--- src/rtl/mem_port_arbiter.sv ---
// Shares one fixed-latency memory port between instruction fetch and load/store.
// Round-robin arbitration on contention, with a registered memory interface and one-cycle done pulses.
module mem_port_arbiter #(
  parameter int ADDR_W        = 32,
  parameter int DATA_W        = 32,
  parameter int ACCESS_CYCLES = 3
) (
  input  logic                Clk,
  input  logic                Reset,
  input  logic                if_req,
  input  logic [ADDR_W-1:0]   if_addr,
  output logic                if_gnt,
  output logic                if_done,
  output logic [DATA_W-1:0]   if_rdata,
  input  logic                d_req,
  input  logic                d_we,
  input  logic [ADDR_W-1:0]   d_addr,
  input  logic [DATA_W-1:0]   d_wdata,
  input  logic [DATA_W/8-1:0] d_be,
  output logic                d_gnt,
  output logic                d_done,
  output logic [DATA_W-1:0]   d_rdata,
  output logic [ADDR_W-1:0]   mem_addr,
  output logic [DATA_W-1:0]   mem_wdata,
  output logic [DATA_W/8-1:0] mem_be,
  output logic                mem_ce,
  output logic                mem_oe,
  output logic                mem_we,
  input  logic [DATA_W-1:0]   mem_rdata,
  output logic                busy,
  output logic                owner
);

  localparam int         BE_W     = DATA_W / 8;
  localparam logic [3:0] CNT_INIT = 4'(ACCESS_CYCLES - 1);

  typedef enum logic [1:0] {IDLE, ACCESS, DONE} state_t;

  state_t     state, state_next;
  logic [3:0] cnt;

  always_ff @(posedge Clk) begin
    if (Reset) state <= IDLE;
    else       state <= state_next;
  end

  // On a tie the requester that did not own the last access wins.
  always_comb begin
    state_next = state;
    if_gnt     = 1'b0;
    d_gnt      = 1'b0;
    case (state)
      IDLE: begin
        if (!Reset) begin
          if (if_req && (!d_req || owner)) if_gnt = 1'b1;
          else if (d_req)                  d_gnt  = 1'b1;
        end
        if (if_gnt || d_gnt) state_next = ACCESS;
      end
      ACCESS:  if (cnt == 4'd0) state_next = DONE;
      DONE:    state_next = IDLE;
      default: state_next = IDLE;
    endcase
  end

  assign busy = (state != IDLE);

  // Enables drop on the edge into DONE so they are low while the done pulse is shown.
  always_ff @(posedge Clk) begin
    if (Reset) begin
      owner     <= 1'b1;
      cnt       <= 4'd0;
      mem_addr  <= '0;
      mem_wdata <= '0;
      mem_be    <= '0;
      mem_ce    <= 1'b0;
      mem_oe    <= 1'b0;
      mem_we    <= 1'b0;
      if_rdata  <= '0;
      d_rdata   <= '0;
      if_done   <= 1'b0;
      d_done    <= 1'b0;
    end else begin
      if_done <= 1'b0;
      d_done  <= 1'b0;
      case (state)
        IDLE: begin
          if (if_gnt) begin
            owner    <= 1'b0;
            mem_addr <= if_addr;
            mem_be   <= {BE_W{1'b1}};
            mem_ce   <= 1'b1;
            mem_oe   <= 1'b1;
            mem_we   <= 1'b0;
            cnt      <= CNT_INIT;
          end else if (d_gnt) begin
            owner     <= 1'b1;
            mem_addr  <= d_addr;
            mem_wdata <= d_wdata;
            mem_be    <= d_we ? d_be : {BE_W{1'b1}};
            mem_ce    <= 1'b1;
            mem_oe    <= !d_we;
            mem_we    <= d_we;
            cnt       <= CNT_INIT;
          end
        end
        ACCESS: begin
          if (cnt == 4'd0) begin
            mem_ce <= 1'b0;
            mem_oe <= 1'b0;
            mem_we <= 1'b0;
            if (!mem_we) begin
              if (owner) d_rdata  <= mem_rdata;
              else       if_rdata <= mem_rdata;
            end
            if (owner) d_done  <= 1'b1;
            else       if_done <= 1'b1;
          end else begin
            cnt <= cnt - 4'd1;
          end
        end
        default: ;
      endcase
    end
  end

endmodule

--- config.mk ---
export PLATFORM = asap7
export DESIGN_NAME = mem_port_arbiter
export DESIGN_NICKNAME = d
export VERILOG_FILES = /design/src/rtl/mem_port_arbiter.sv
export SDC_FILE = /design/constraint.sdc
export NUM_CORES = 1
export LEC_CHECK = 0
export BUFFER_PORTS_ARGS = -buffer_cell BUFx2_ASAP7_75t_R
export CAP_MARGIN = 5
export CORE_MARGIN = 1
export CORE_UTILIZATION = 50
export CORNER = BC
export CTS_CLUSTER_DIAMETER = 20
export DETAILED_ROUTE_END_ITERATION = 7
export PLACE_DENSITY_LB_ADDON = 0.25
export SLEW_MARGIN = 0
export SYNTH_ARGS = -nofsm -noshare
export SYNTH_HDL_FRONTEND = slang
export SYNTH_SLANG_ARGS = --single-unit
export TNS_END_PERCENT = 30
--- constraint.sdc ---
# times in ps, capacitances in fF
create_clock -name Clk -period 510 [get_ports Clk]
set_input_delay 25.5 -clock Clk [delete_from_list [all_inputs] [get_ports Clk]]
set_output_delay 25.5 -clock Clk [all_outputs]
set_load 3 [all_outputs]
# Word-level counts from Yosys, hierarchy flattened
# Index checks and enable logic that the tools add are counted.
# word_totals
ff_bits	144
inputBits	137
output_inout_bits	141
elab_cells	76
# op_classes
add_sub_neg	1
reduce_logical	18
n_mux	34
bitwise_logic	5
eq_ne	5
# ops
op	n
$mux W32	2
$mux W4	6
$mux W1	19
$reduce_and A3 Y1	3
$pmux W4 S2	1
$reduce_and A4 Y1	2
$ne A2 B2 Y1 const B	3
$pmux W1 S2	3
$reduce_bool A2 Y1	3
$not A1 Y1	5
$logic_not A4 Y1	1
$mux W2	2
$pmux W2 S2	1
$reduce_and A2 Y1	2
$sub A4 B1 Y4 const B	1
$ne A3 B3 Y1 const B	1
$reduce_or A3 Y1	1
$eq A2 B1 Y1 const B	1
$logic_not A1 Y1	2
$logic_not A2 Y1	1
$logic_or A1 B1 Y1	2
$logic_and A1 B1 Y1	1

# Logic depth before layout (Yosys ltp)
# Gate-level depths: netlist of the first run.
# logic_depth
word_depth	10
mapped_depth	7
ltp_nobuf	5

# Least setup slack after synthesis of the first run
# No wires, ideal clock.
# synth_timing
path_kind	register -> register
start	register cnt[0]
end	register if_rdata[0]
required_ps	494.8
slack_ps	321.5
n_path_buf	1
setup_time_ps	15.2
path_stages_with_launch	6
t_arrival_ps	173.3
path_cell_list	DFFHQNx1 > AND4x2 > AND5x2 > BUFx6f > OR2x2 > OA211x2
# synth_between
elab_chain_len	2
# synth_lines
element	line	text
from (decl)	40	logic [3:0] cnt;
from (signal assigned)	119	cnt <= cnt - 4'd1;
$logic_not A4 Y1	108	if (cnt == 4'd0) begin
$reduce_and A4 Y1 (no line)	-	
to (signal assigned)	114	else if_rdata <= mem_rdata;
to (decl)	14	output logic [DATA_W-1:0] if_rdata,
# No other way between the ends.
# A chain may end at the register's enable or synchronous reset.

# Final worst setup path of the first run
# layout_timing
start	register owner
end	output d_gnt
# layout_between
elab_chain_len	6
# layout_lines
element	line	text
from (decl)	31	output logic owner
from (signal assigned)	71	owner <= 1'b1;
from (signal assigned)	89	owner <= 1'b0;
from (signal assigned)	97	owner <= 1'b1;
$logic_or A1 B1 Y1	55	if (if_req && (!d_req || owner)) if_gnt = 1'b1;
$logic_and A1 B1 Y1	55	
$mux W1	55	
$mux W1	54	if (!Reset) begin
$mux W1 (2 in series)	52	case (state)
to (decl)	20	output logic d_gnt,
# No other way between the ends. The select of a mux whose other input is x is not followed.

==> summary.md, run 1 <==
| Metric | Value |
|---|---|
| Outcome | finished clean |
| First-pass GRT wire length | 4010 µm |
| Total Wirelength | 2520 µm |
| Complex-gate fraction of the synthesized area | about a quarter |
| Via count of the first global-routing pass | ~8,600 |
| Crit path cell chain | INVx2 -> NAND2x2 -> NAND2x1 -> INVx2 -> BUFx2 |
| TritonCTS Buffers | 17 |
| Clock Pin Slew Worst Setup and Hold Paths | roughly 15 ps |
| Peak clock frequency supported by timing | between 2000 and 3000 MHz |
| FF-to-FF path depth | 6 |
| Count of unresolved DRC violations after routing | 0 |
| Relative slew margins | between 3 and 4% |
| Classification of the worst-slack hold path | primary input to register |
| Total buffers and inverters traversed by the critical path | 3 |
| TritonCTS clock tree | done |
| Gate count after technology mapping | around 760 |
| Die Wd | 16.1 µm |
| Critical Path Source Type | register |
| Data required time of the worst path | ~480 ps |
| Final setup TNS | 0 ps |
| Die outline height | between 15 and 20 µm |
| Final Core Density | just over 70% |
| Reg-to-reg critical path startpoint | owner |
| Fraction of layout instances using a drive strength above 1 | a little over 60% |
| Post-detailed-placement half-perimeter wirelength | 1540 µm |
| Sequential area share after synthesis | between 40 and 50% |
| Internal power component | slightly below 0.9 mW |
| Count of maximum capacitance violations | 0 |
| Number of detailed-routing iterations run before antenna repair | 4 |
| Final min period | approximately 350 ps |
| Leftover overflow at the end of global routing | 0 |
| Flops & latches, synth | about 140 |
| Worst Hold Path EP | mem_wdata[18] |
| Reg power frac | 39.9% |
| Area share of xor/xnor cells in the synthesized design | less than 1% |
| Deepest level of the CTS H-tree | 4 |
| Crit path capture type | primary output |
| Wire length on M2 | 916 µm |
| Pwr per Cell Area | 8820 nW/µm² |
| Area grow syn2layout | 40.3% |
| Placer congestion estimate | 0.558 |
| Register cell area after layout | ~42 µm² |
| Number of gates resized after cts | 0 |
| CP max-delay cell | NAND2x1 |
| Family with the most delay on the worst path | simple AND/OR/NAND/NOR gates |
| Switching component of the power | about 0.34 mW |
| Top-level port count | 278 |
| Largest stage delay on the critical path | a little under 80 ps |
| Starting utilization of the core area | between 50% and 60% |
| Clock sink count | between 100 and 150 |
| Arrival time at the worst endpoint | 324 ps |
| Instance count after placement with tap cells included | 1,078 |
| Post-layout net count | roughly 1,400 |
| Post-CTS setup buffer count | 0 |
| Pin slew with the least headroom to its limit | a little over 300 ps |
| Combinational group share of total power | 22.5% |
| Buffers on Ports | 277 |
| Syn Std Cell Area | ~100 µm² |
| Most frequent cells in the layout | BUFx2, DFFHQNx1, INVx1, AND3x1, OR2x2 |
| Terminus of the critical flop-to-flop path | mem_addr[19] |
| GR Util All Layers | 11.7% |
| Floorplan die area | about 260 µm² |
| Maximum resistive drop on vdd | approximately 3200 µV |
| Unrepaired setup endpoints after global routing | no |
| Number of pins with negative max-slew slack in the final report | 0 |
| Wire length on M3 | approximately 1100 µm |
| Number of violations reported at the end of detailed-routing iteration 0 | 218 |
| Total count of hold-check failures in the final report | 0 |
| Root buf cell | BUFx4 |
| Floorplan row count | around 50 |
| Adder-cell share of the synthesized area | 0% |
| Area of the multi-input gates | between 40 and 50 µm² |
| Average detailed-routed wire length per instance | about 1.9 µm |
| Setup violations, final | 0 |
| Max Buffers Root-to-Sink | 2 |
| Top fanout value on the critical path | 33 |
| Ratio of final minimum period to clock period | 68.6% |
| Filler cell count in the final layout | ~910 |
| Reg2reg setup slack | 204 ps |
| CP Class | register to primary output |
| Antenna Violating Nets Remaining | 0 |
| Mapped Nets | 893 |
| Net switching fraction of the power | between 20 and 30% |
| Hold Startpoint | d_wdata[18] |
| Leakage | 86.8 nW |
| Clock network latency to the later pin of the worst-skew pair | 64 ps |
| Most common cell after layout, fill and taps aside | BUFx2 |
| M4 wire length | 302 µm |
| Combinational family with the most area after synthesis | compound AO/OA/AOI/OAI gates |
| Clock skew after layout | slightly below 7 ps |
| Number of standard cells in the final layout excluding fillers | around 1,300 |
| Drt via density | 6.42 |
| Maximum number of pins on one net before global-route repair | between 100 and 150 |
| Core region area | 193 µm² |
| Number of distinct library cells after synthesis | 34 |
| Total inserted antenna cells | 0 |
| Relative contribution of the clock network to total power | a little under two fifths |
| Cell with the most instances on the worst path | INVx2 |
| Cells on Worst Hold Path | 5 |
| Count of hold buffers inserted by post-cts repair | 224 |
| Count of vias placed by the detailed router | about 8,600 |
| Number of warnings reported in the yosys synthesis log | 1 |
| Avg Cell Area, Syn | about 0.13 µm² |
| Post-synthesis simple-gate area fraction | between 10% and 20% |
==> tightest hold or removal path, stage by stage <==
cell    delay, ps
BUFx2          10
BUFx2          12
BUFx2          12
AND3x1         10
AO21x1         12
==> stage by stage <==
stage	hold slack, ps	instance area, µm²	worst slack (ps)	power, mW
after CTS	-11.6	139	167	1.23
after global placement	40.5	117	237	0.733
after detailed placement	40.1	117	235	0.734
after global routing	0.870	140	148	1.26
final	4.36	140	160	1.23
after floorplan	30.7	99.5	322	0.676
==> how the worst max path moves through the flow <==
| stage | slack (ps) | endpoint | from | cells past startpoint |
|---|---|---|---|---|
| final | 160 | d_gnt | owner | 5 |
| after global routing | 148 | d_gnt | owner | 5 |
| after floorplan | 322 | if_rdata[0] | cnt[0] | 5 |
| after detailed placement | 235 | d_gnt | owner | 5 |
| after CTS | 167 | d_gnt | owner | 5 |
| after global placement | 237 | d_gnt | owner | 5 |
==> synthesized netlist by cell type (all sizes together) <==
cell / instances / area [µm²]
AND2: 3 / 0.262
AND3: 68 / 5.95
AND4: 4 / 0.423
AND5: 2 / 0.583
AO21: 34 / 2.97
AO221: 4 / 0.583
AO32: 1 / 0.117
AOI21: 34 / 3.97
AOI211: 2 / 0.350
AOI221: 3 / 0.612
BUF: 62 / 6.47
DFFHQN: 144 / 42.0
INV: 148 / 6.59
NAND2: 4 / 0.408
NAND3: 2 / 0.321
NOR2: 39 / 3.41
NOR3: 1 / 0.160
OA21: 33 / 3.37
OA211: 64 / 7.46
OA31: 32 / 7.00
OAI21: 1 / 0.117
OR2: 66 / 5.77
OR3: 3 / 0.292
OR4: 1 / 0.102
XOR2: 1 / 0.160
==> registers in the layout, indices dropped and copies added, names as in the netlist <==
signal     count
mem_addr      32
d_done         1
if_done        1
if_rdata      32
mem_be         4
state          2
cnt            4
mem_wdata     32
d_rdata       32
mem_oe         1
mem_ce         1
mem_we         1
owner          1
==> power groups by stage <==
| stage | clock network [mW] | registers, mW | logic, mW |
|---|---|---|---|
| 2_1_floorplan | 0 | 0.501 | 0.175 |
| 3_3_place_gp | 0 | 0.504 | 0.229 |
| 3_5_place_dp | 0 | 0.504 | 0.230 |
| 4_1_cts | 0.467 | 0.491 | 0.271 |
| 5_1_grt | 0.481 | 0.492 | 0.287 |
| 6_report | 0.463 | 0.491 | 0.276 |
==> layer usage <==
metal / global-route usage (%) / up-vias / part of all wire (%)
M7: 0 / - / 0
M6: 0 / 0 / 0
M5: 5.22 / 0 / 6.2
M4: 5.54 / 163 / 12
M3: 22.2 / 604 / 45
M2: 24.6 / 4428 / 36
M1: - / 3425 / -
==> kinds of logic (layout without fill, tap and decap cells) <==
logic type | Yosys count | count (layout)
DFF | 144 | 144
buffers and inverters | 210 | 695
xor gates and xnor gates | 1 | 1
AOI/OAI and AO/OA | 208 | 208
and+or+nand+nor | 193 | 193
==> cell type report <==
class	count	area share, %
clock buffer	21	3.26
sequential	144	30.1
clock inverter	11	0.930
timing repair buffer	515	27.0
tap	102	2.13
inverter	148	4.72
multi-input combinational	402	31.9
Power figures use the tool's default switching activity.
==> run 2: changes to the inputs <==
- CORE_UTILIZATION: 50 -> 46
- clock period: 510 -> 300 ps (I/O delays scaled with it)
==> run 2 against run 1 <==
  * First-iteration DRC count fell by 18%
  * Non-clock buffer count is 149 higher
  * Register-to-register slack lost 160 ps
  * Sequential power up 70%
  * Global-route usage decreased by 0.90 points
  * Cell count increased by 11%
  * Core utilization decreased by 1.3 points
  * Clock skew fell by 4.0 ps
  * Worst hold slack worse by 1.4 ps
==> summary.md, run 2 (synthesis results as in run 1) <==
| Metric | Value |
|---|---|
| Die outline height | 16.7 µm (was 16.1 µm) |
| Via count of the first global-routing pass | 8,347 (was 8,552) |
| Relative slew margins | 38.9% (was 3.81%) |
| Number of cells on the critical path | 6 (was 5) |
| Largest stage delay on the critical path | 64 ps (was 80 ps) |
| Crit path cell chain | AND4x2 -> BUFx6f -> AND3x1 -> BUFx2 -> OA31x2 -> BUFx2 (was INVx2 -> NAND2x2 -> NAND2x1 -> INVx2 -> BUFx2) |
| Leakage | 95.6 nW (was 86.8 nW) |
| Total Wirelength | 2760 µm (was 2520 µm) |
| Clock network latency to the later pin of the worst-skew pair | 60 ps (was 64 ps) |
| Count of hold buffers inserted by post-cts repair | 224 (unchanged) |
| Ratio of final minimum period to clock period | 85.9% |
| Count of maximum capacitance violations | 0 (unchanged) |
| Top fanout value on the critical path | 69 (was 33) |
| Final setup TNS | 0 ps (unchanged) |
| Max Buffers Root-to-Sink | 2 (unchanged) |
| Post-layout net count | 1,514 (was 1,365) |
| Floorplan row count | 54 (was 51) |
| TritonCTS Buffers | 17 (unchanged) |
| Leftover overflow at the end of global routing | 0 (unchanged) |
| Root buf cell | BUFx4 (unchanged) |
| Setup violations, final | 0 (unchanged) |
| Count of unresolved DRC violations after routing | 0 (unchanged) |
| Total inserted antenna cells | 0 (unchanged) |
| Cells on Worst Hold Path | 4 (was 5) |
| Most common cell after layout, fill and taps aside | BUFx2 (unchanged) |
| Family with the most delay on the worst path | simple AND/OR/NAND/NOR gates (unchanged) |
| Most frequent cells in the layout | BUFx2, DFFHQNx1, INVx1, AND3x1, OR2x2 (unchanged) |
| TritonCTS clock tree | done (unchanged) |
| Maximum number of pins on one net before global-route repair | 101 (was 102) |
| Top-level port count | 278 (unchanged) |
| Count of vias placed by the detailed router | 9,343 (was 8,620) |
| Floorplan die area | 279 µm² (was 259 µm²) |
| Unrepaired setup endpoints after global routing | no (unchanged) |
| Clock skew after layout | 2.74 ps (was 6.78 ps) |
| Crit path capture type | register (was primary output) |
| Peak clock frequency supported by timing | approximately 3900 MHz |
| Core region area | 213 µm² (was 193 µm²) |
| Pin slew with the least headroom to its limit | 196 ps (was 308 ps) |
| Deepest level of the CTS H-tree | 4 (unchanged) |
| Post-Place Worst Slack | 78.4 ps (was 235 ps) |
| Clock sink count | 144 (unchanged) |
| Area grow syn2layout | 52.0% (was 40.3%) |
| Number of gates resized after cts | 0 (unchanged) |
| CP max-delay cell | DFFHQNx1 (was NAND2x1) |
| Classification of the worst-slack hold path | primary input to register (unchanged) |
| Number of violations reported at the end of detailed-routing iteration 0 | 178 (was 218) |
| Post-CTS setup buffer count | 0 (unchanged) |
| Placer congestion estimate | 0.551 (was 0.558) |
| Die Wd | 16.7 µm (was 16.1 µm) |
| Fraction of layout instances using a drive strength above 1 | 65.3% (was 61.2%) |
| Data required time of the worst path | 354 ps (was 485 ps) |
| Total count of hold-check failures in the final report | 0 (unchanged) |
| Number of pins with negative max-slew slack in the final report | 0 (unchanged) |
| FF-to-FF path depth | 6 (unchanged) |
| CP Class | register to register (was register to primary output) |
| Maximum resistive drop on vdd | 4670 µV (was 3210 µV) |
| Cell with the most instances on the worst path | BUFx2 (was INVx2) |
| Arrival time at the worst endpoint | 312 ps (was 324 ps) |
| Post-detailed-placement half-perimeter wirelength | 1570 µm (was 1540 µm) |
| GR Util All Layers | 10.8% (was 11.7%) |
| Drt via density | 6.24 (was 6.42) |
| Total buffers and inverters traversed by the critical path | 3 (unchanged) |
| Starting utilization of the core area | 46.6% (was 51.4%) |
| Critical Path Source Type | register (unchanged) |
| Worst Setup Slack, final | 42.2 ps (was 160 ps) |
| Final min period | between 200 and 300 ps |
| Buffers on Ports | 277 (unchanged) |
| Number of detailed-routing iterations run before antenna repair | 4 (unchanged) |
| Outcome | finished clean (unchanged) |
| First-pass GRT wire length | 3980 µm (was 4010 µm) |
| Average detailed-routed wire length per instance | 1.84 µm (was 1.87 µm) |
| Clock Pin Slew Worst Setup and Hold Paths | 12 ps (was 15 ps) |
| Antenna Violating Nets Remaining | 0 (unchanged) |
| Pwr per Cell Area | 14,500 nW/µm² (was 8820 nW/µm²) |
-- run 2: changes by cell type in the layout (fill, tap and decap cells not counted) --
cell,change
BUFx6f,+1
INVx3,-1
BUFx4f,+1
INVx6,-2
BUFx24,+1
BUFx12,+2
BUFx2,+145
BUFx3,+2
INVx8,-1
-- run 2: layout make-up --
| class | instances | area (µm²) |
|---|---|---|
| clock buffers | 24 | 5.50 |
| well taps | 108 | 3.15 |
| multi-input cells | 402 | 44.5 |
| repair buffers | 664 | 48.6 |
| inverters | 148 | 6.59 |
| clock inverters | 7 | 0.846 |
| flip-flops and latches | 144 | 42.0 |
| fillers | 985 | 62.2 |
-- run 2: path summary, 6_finish.rpt --
| kind | slack, ps | start | end |
|---|---|---|---|
| max | 42 | state[1] | mem_addr[10] |
| min | 3 | mem_rdata[15] | if_rdata[15] |
| max reg2reg | 42 | state[1] | mem_addr[10] |
| min reg2reg | 42 | mem_be[2] | mem_be[2] |
-- run 2: worst reg2reg max path, stage delays in order (launching register included) --
cell and delay [ps]:
DFFHQNx1 64, AND4x2 43, BUFx6f 28, AND3x1 71, BUFx2 15, OA31x2 17
BUFx2 13
-- run 2: power breakdown --
group | internal, mW | total (mW) | leakage [nW] | switching [mW]
combinational | 0.277 | 0.511 | 66.3 | 0.234
sequential | 0.802 | 0.836 | 23.5 | 0.0332
clock | 0.537 | 0.850 | 5.83 | 0.313
total | 1.62 | 2.20 | 95.6 | 0.580
-- run 2: routing by layer --
| layer | routed length (µm) | GRT usage (%) | part of all wire [%] |
|---|---|---|---|
| M5 | 132 | 4.31 | 4.8 |
| M6 | 0 | 0 | 0 |
| M3 | 1320 | 20.3 | 48 |
| M7 | 0 | 0 | 0 |
| M4 | 336 | 5.29 | 12 |
| M2 | 963 | 23.2 | 35 |
-- run 2: metrics by stage --
| stage | power [mW] | utilization, % | hold slack, ps | area [µm²] | cells |
|---|---|---|---|---|---|
| global placement | 1.25 | 54.9 | 34.0 | 117 | 1087 |
| global route | 2.24 | 70.9 | 1.03 | 151 | 1497 |
| finish | 2.20 | 70.9 | 2.99 | 151 | 1497 |
| detailed placement | 1.25 | 54.9 | 34.5 | 117 | 1087 |
| CTS | 2.15 | 65.6 | -25.6 | 140 | 1342 |
| floorplan | 1.15 | - | 20.2 | 99.5 | 756 |
==> run 3: changes to the inputs <==
- ABC_AREA: default -> 1
- CORE_UTILIZATION: 46 -> 47
- SKIP_CTS_REPAIR_TIMING: default -> 1
==> run 3 against run 2 <==
  * The run now ends with negative hold slack unresolved
  * Synthesized cell count up 7.8%
  * First-iteration DRC count down 14%
  * Clock power down 2.7%
  * Sequential share of layout area up 1.4 points
  * Via count down 10%
  * Combinational power up 13%
  * Clock skew up 0.33 ps
  * Register-to-register slack worse by 5 ps
  * Maximum frequency down 11%
==> summary.md, run 3 <==
| Metric | Value |
|---|---|
| Classification of the worst-slack hold path | primary input to register (unchanged) |
| Number of pins with negative max-slew slack in the final report | 0 (unchanged) |
| Hold Startpoint | if_addr[9] (was mem_rdata[15]) |
| Leakage | 89.2 nW (was 95.6 nW) |
| Placer congestion estimate | 0.558 (was 0.551) |
| Data required time of the worst path | 285 ps (was 354 ps) |
| Die Wd | 16.6 µm (was 16.7 µm) |
| Clock sink count | 144 (unchanged) |
| Maximum number of pins on one net before global-route repair | 64 (was 101) |
| Core region area | 208 µm² (was 213 µm²) |
| TritonCTS Buffers | 17 (unchanged) |
| Post-layout net count | 1,450 (was 1,514) |
| Prevailing post-synth register cell | DFFHQNx1 (unchanged) |
| Via count of the first global-routing pass | 7,066 (was 8,347) |
| Number of distinct library cells after synthesis | 26 (was 34) |
| Die outline height | 16.6 µm (was 16.7 µm) |
| Ratio of final minimum period to clock period | 96.9% (was 85.9%) |
| Buffers on Ports | 277 (unchanged) |
| Mapped Nets | 952 (was 893) |
| Gate count after technology mapping | 815 (was 756) |
| Area share of the largest cell type after synthesis | 41.9% (was 42.2%) |
| Clock Pin Slew Worst Setup and Hold Paths | 12 ps (about the same) |
| Final Core Density | 69.3% (was 70.9%) |
| Floorplan row count | 53 (was 54) |
| Fraction of layout instances using a drive strength above 1 | 48.9% (was 65.3%) |
| Reg2reg setup slack | 38 ps (was 42 ps) |
| Starting utilization of the core area | 48.2% (was 46.6%) |
| Floorplan die area | 276 µm² (was 279 µm²) |
| Peak clock frequency supported by timing | 3440 MHz (was 3880 MHz) |
| Total Wirelength | 2380 µm (was 2760 µm) |
| First-pass GRT wire length | 3380 µm (was 3980 µm) |
| Count of maximum capacitance violations | 0 (unchanged) |
| Worst Hold Path EP | mem_addr[9] (was if_rdata[15]) |
| Critical Path Source Type | register (unchanged) |
| Crit path capture type | primary output (was register) |
| Number of warnings reported in the yosys synthesis log | 1 (unchanged) |
| Area grow syn2layout | 43.7% (was 52.0%) |
| Syn Std Cell Area | 100 µm² (was 99.5 µm²) |
| Worst hold slack after final layout | -30.2 ps (was 2.99 ps) |
| Max Buffers Root-to-Sink | 2 (unchanged) |
| Filler cell count in the final layout | 1,079 (was 985) |
| Final setup TNS | 0 ps (unchanged) |
| Final Power | 2.25 mW (was 2.20 mW) |
| Arrival time at the worst endpoint | 276 ps (was 312 ps) |
| Worst Setup Slack, final | 9.24 ps (was 42.2 ps) |
| Terminus of the critical flop-to-flop path | mem_wdata[27] (was mem_addr[10]) |
| Avg Cell Area, Syn | 0.123 µm² (was 0.132 µm²) |
| Count of vias placed by the detailed router | 8,408 (was 9,343) |
| Total count of hold-check failures in the final report | 86 (was 0) |
| Failing checks | negative hold slack |
| Placed Instance Area | 120 µm² (was 117 µm²) |
| Cells on Worst Hold Path | 3 (was 4) |
| Drt via density | 5.87 (was 6.24) |
| FF-to-FF path depth | 8 (was 6) |
| Most frequent cells in the layout | BUFx2, INVx1, DFFHQNx1, OAI21x1, NOR2x1 (was BUFx2, DFFHQNx1, INVx1, AND3x1, OR2x2) |
| Total inserted antenna cells | 0 (unchanged) |
| Flops & latches, synth | 144 (unchanged) |
| Pin slew with the least headroom to its limit | 195 ps (was 196 ps) |
| Number of detailed-routing iterations run before antenna repair | 4 (unchanged) |
| Post-detailed-placement half-perimeter wirelength | 1590 µm (was 1570 µm) |
| Clock skew after layout | 3.07 ps (was 2.74 ps) |
| Average detailed-routed wire length per instance | 1.66 µm (was 1.84 µm) |
| Relative slew margins | 38.9% (about the same) |
| CP Class | register to primary output (was register to register) |
| GR Util All Layers | 9.30% (was 10.8%) |
| Most common cell after layout, fill and taps aside | BUFx2 (unchanged) |
| Reg-to-reg critical path startpoint | state[1] (unchanged) |
| Post-route cell area | 144 µm² (was 151 µm²) |
| Root buf cell | BUFx4 (unchanged) |
| Deepest level of the CTS H-tree | 4 (unchanged) |
| Leftover overflow at the end of global routing | 0 (unchanged) |
| Pwr per Cell Area | 15,600 nW/µm² (was 14,500 nW/µm²) |
| Maximum resistive drop on vdd | 5730 µV (was 4670 µV) |
| Proportion of synthesized flip-flops having asynchronous set or reset | 0% (unchanged) |
| Final min period | 291 ps (was 258 ps) |
| Most used standard cell by instance count after synthesis | INVx1 (was DFFHQNx1) |
| Outcome | complete, but fails checks (was finished clean) |
| Top fanout value on the critical path | 33 (was 69) |
| Post-Place Worst Slack | 53.4 ps (was 78.4 ps) |
| Largest area contributor in the synthesized netlist | DFFHQNx1 (unchanged) |
| Clock network latency to the later pin of the worst-skew pair | 61 ps (was 60 ps) |
| TritonCTS clock tree | done (unchanged) |
| Count of unresolved DRC violations after routing | 0 (unchanged) |
| Cell types occupying the most area after synthesis | DFFHQNx1, OAI21x1, NOR2x1, INVx1, AND2x2 (was DFFHQNx1, OA211x2, OA31x2, INVx1, AND3x1) |
| Setup violations, final | 0 (unchanged) |
| Sequential area share after synthesis | 41.9% (was 42.2%) |
| Antenna Violating Nets Remaining | 0 (unchanged) |
| Number of violations reported at the end of detailed-routing iteration 0 | 153 (was 178) |
| Ranking of synthesized cells by instance count | INVx1, DFFHQNx1, OAI21x1 (was DFFHQNx1, INVx1, AND3x1) |
| Top-level port count | 278 (unchanged) |
[run 3: worst max-delay path: stages (launching register included)]
cell      delay, ps
DFFHQNx1         44
AND2x2           26
INVx2             8
NOR2x1           11
NAND2x2          31
INVx2            45
BUFx2            34
[run 3: cells by family after synthesis]
logic type / count (synthesis) / share of synthesized area [%]
simple gates: 272 / 25.1
buf+inv: 203 / 11.2
compound gates: 195 / 21.6
flops: 144 / 41.9
xor+xnor: 1 / 0.160
[run 3: power by group]
group | switching, mW | total [mW] | internal [mW] | leakage, nW
Combinational | 0.305 | 0.578 | 0.272 | 60.0
Sequential | 0.0308 | 0.849 | 0.818 | 23.5
Clock | 0.310 | 0.827 | 0.517 | 5.64
[run 3: worst max-delay path by stage]
stage | start | endpoint | depth (start not counted)
after CTS | state[1] | d_gnt | 6
final | state[1] | d_gnt | 6
after detailed placement | Reset | mem_wdata[4] | 6
after floorplan | owner | mem_addr[2] | 7
after global placement | Reset | mem_wdata[4] | 6
after global routing | state[1] | d_gnt | 6
[run 3: layout make-up]
type	instances	area, µm²	share of cell area, %
Timing Repair Buffer	530	39.0	27.1
Clock buffer	25	5.32	3.69
Clock inverter	7	0.889	0.617
Inverter	152	6.78	4.71
Multi-Input combinational cell	468	47.0	32.6
Tap cell	106	3.09	2.15
Sequential cell	144	42.0	29.2
[run 3: metal layers]
layer  track usage (%)  vias up  routed length [µm]
M7                   0        -                   0
M6                   0        0                   0
M5                4.22        2                 137
M4                5.59      153                 282
M3                15.6      537                1080
M2                20.9     4217                 879
M1                   -     3499                   -
[run 3: through the flow]
step | hold WS, ps | instances
after floorplan | 17.8 | 815
after global placement | 30.4 | 1160
after detailed placement | 30.6 | 1160
after CTS | -36.1 | 1192
after global routing | -32.6 | 1432
final | -30.2 | 1432
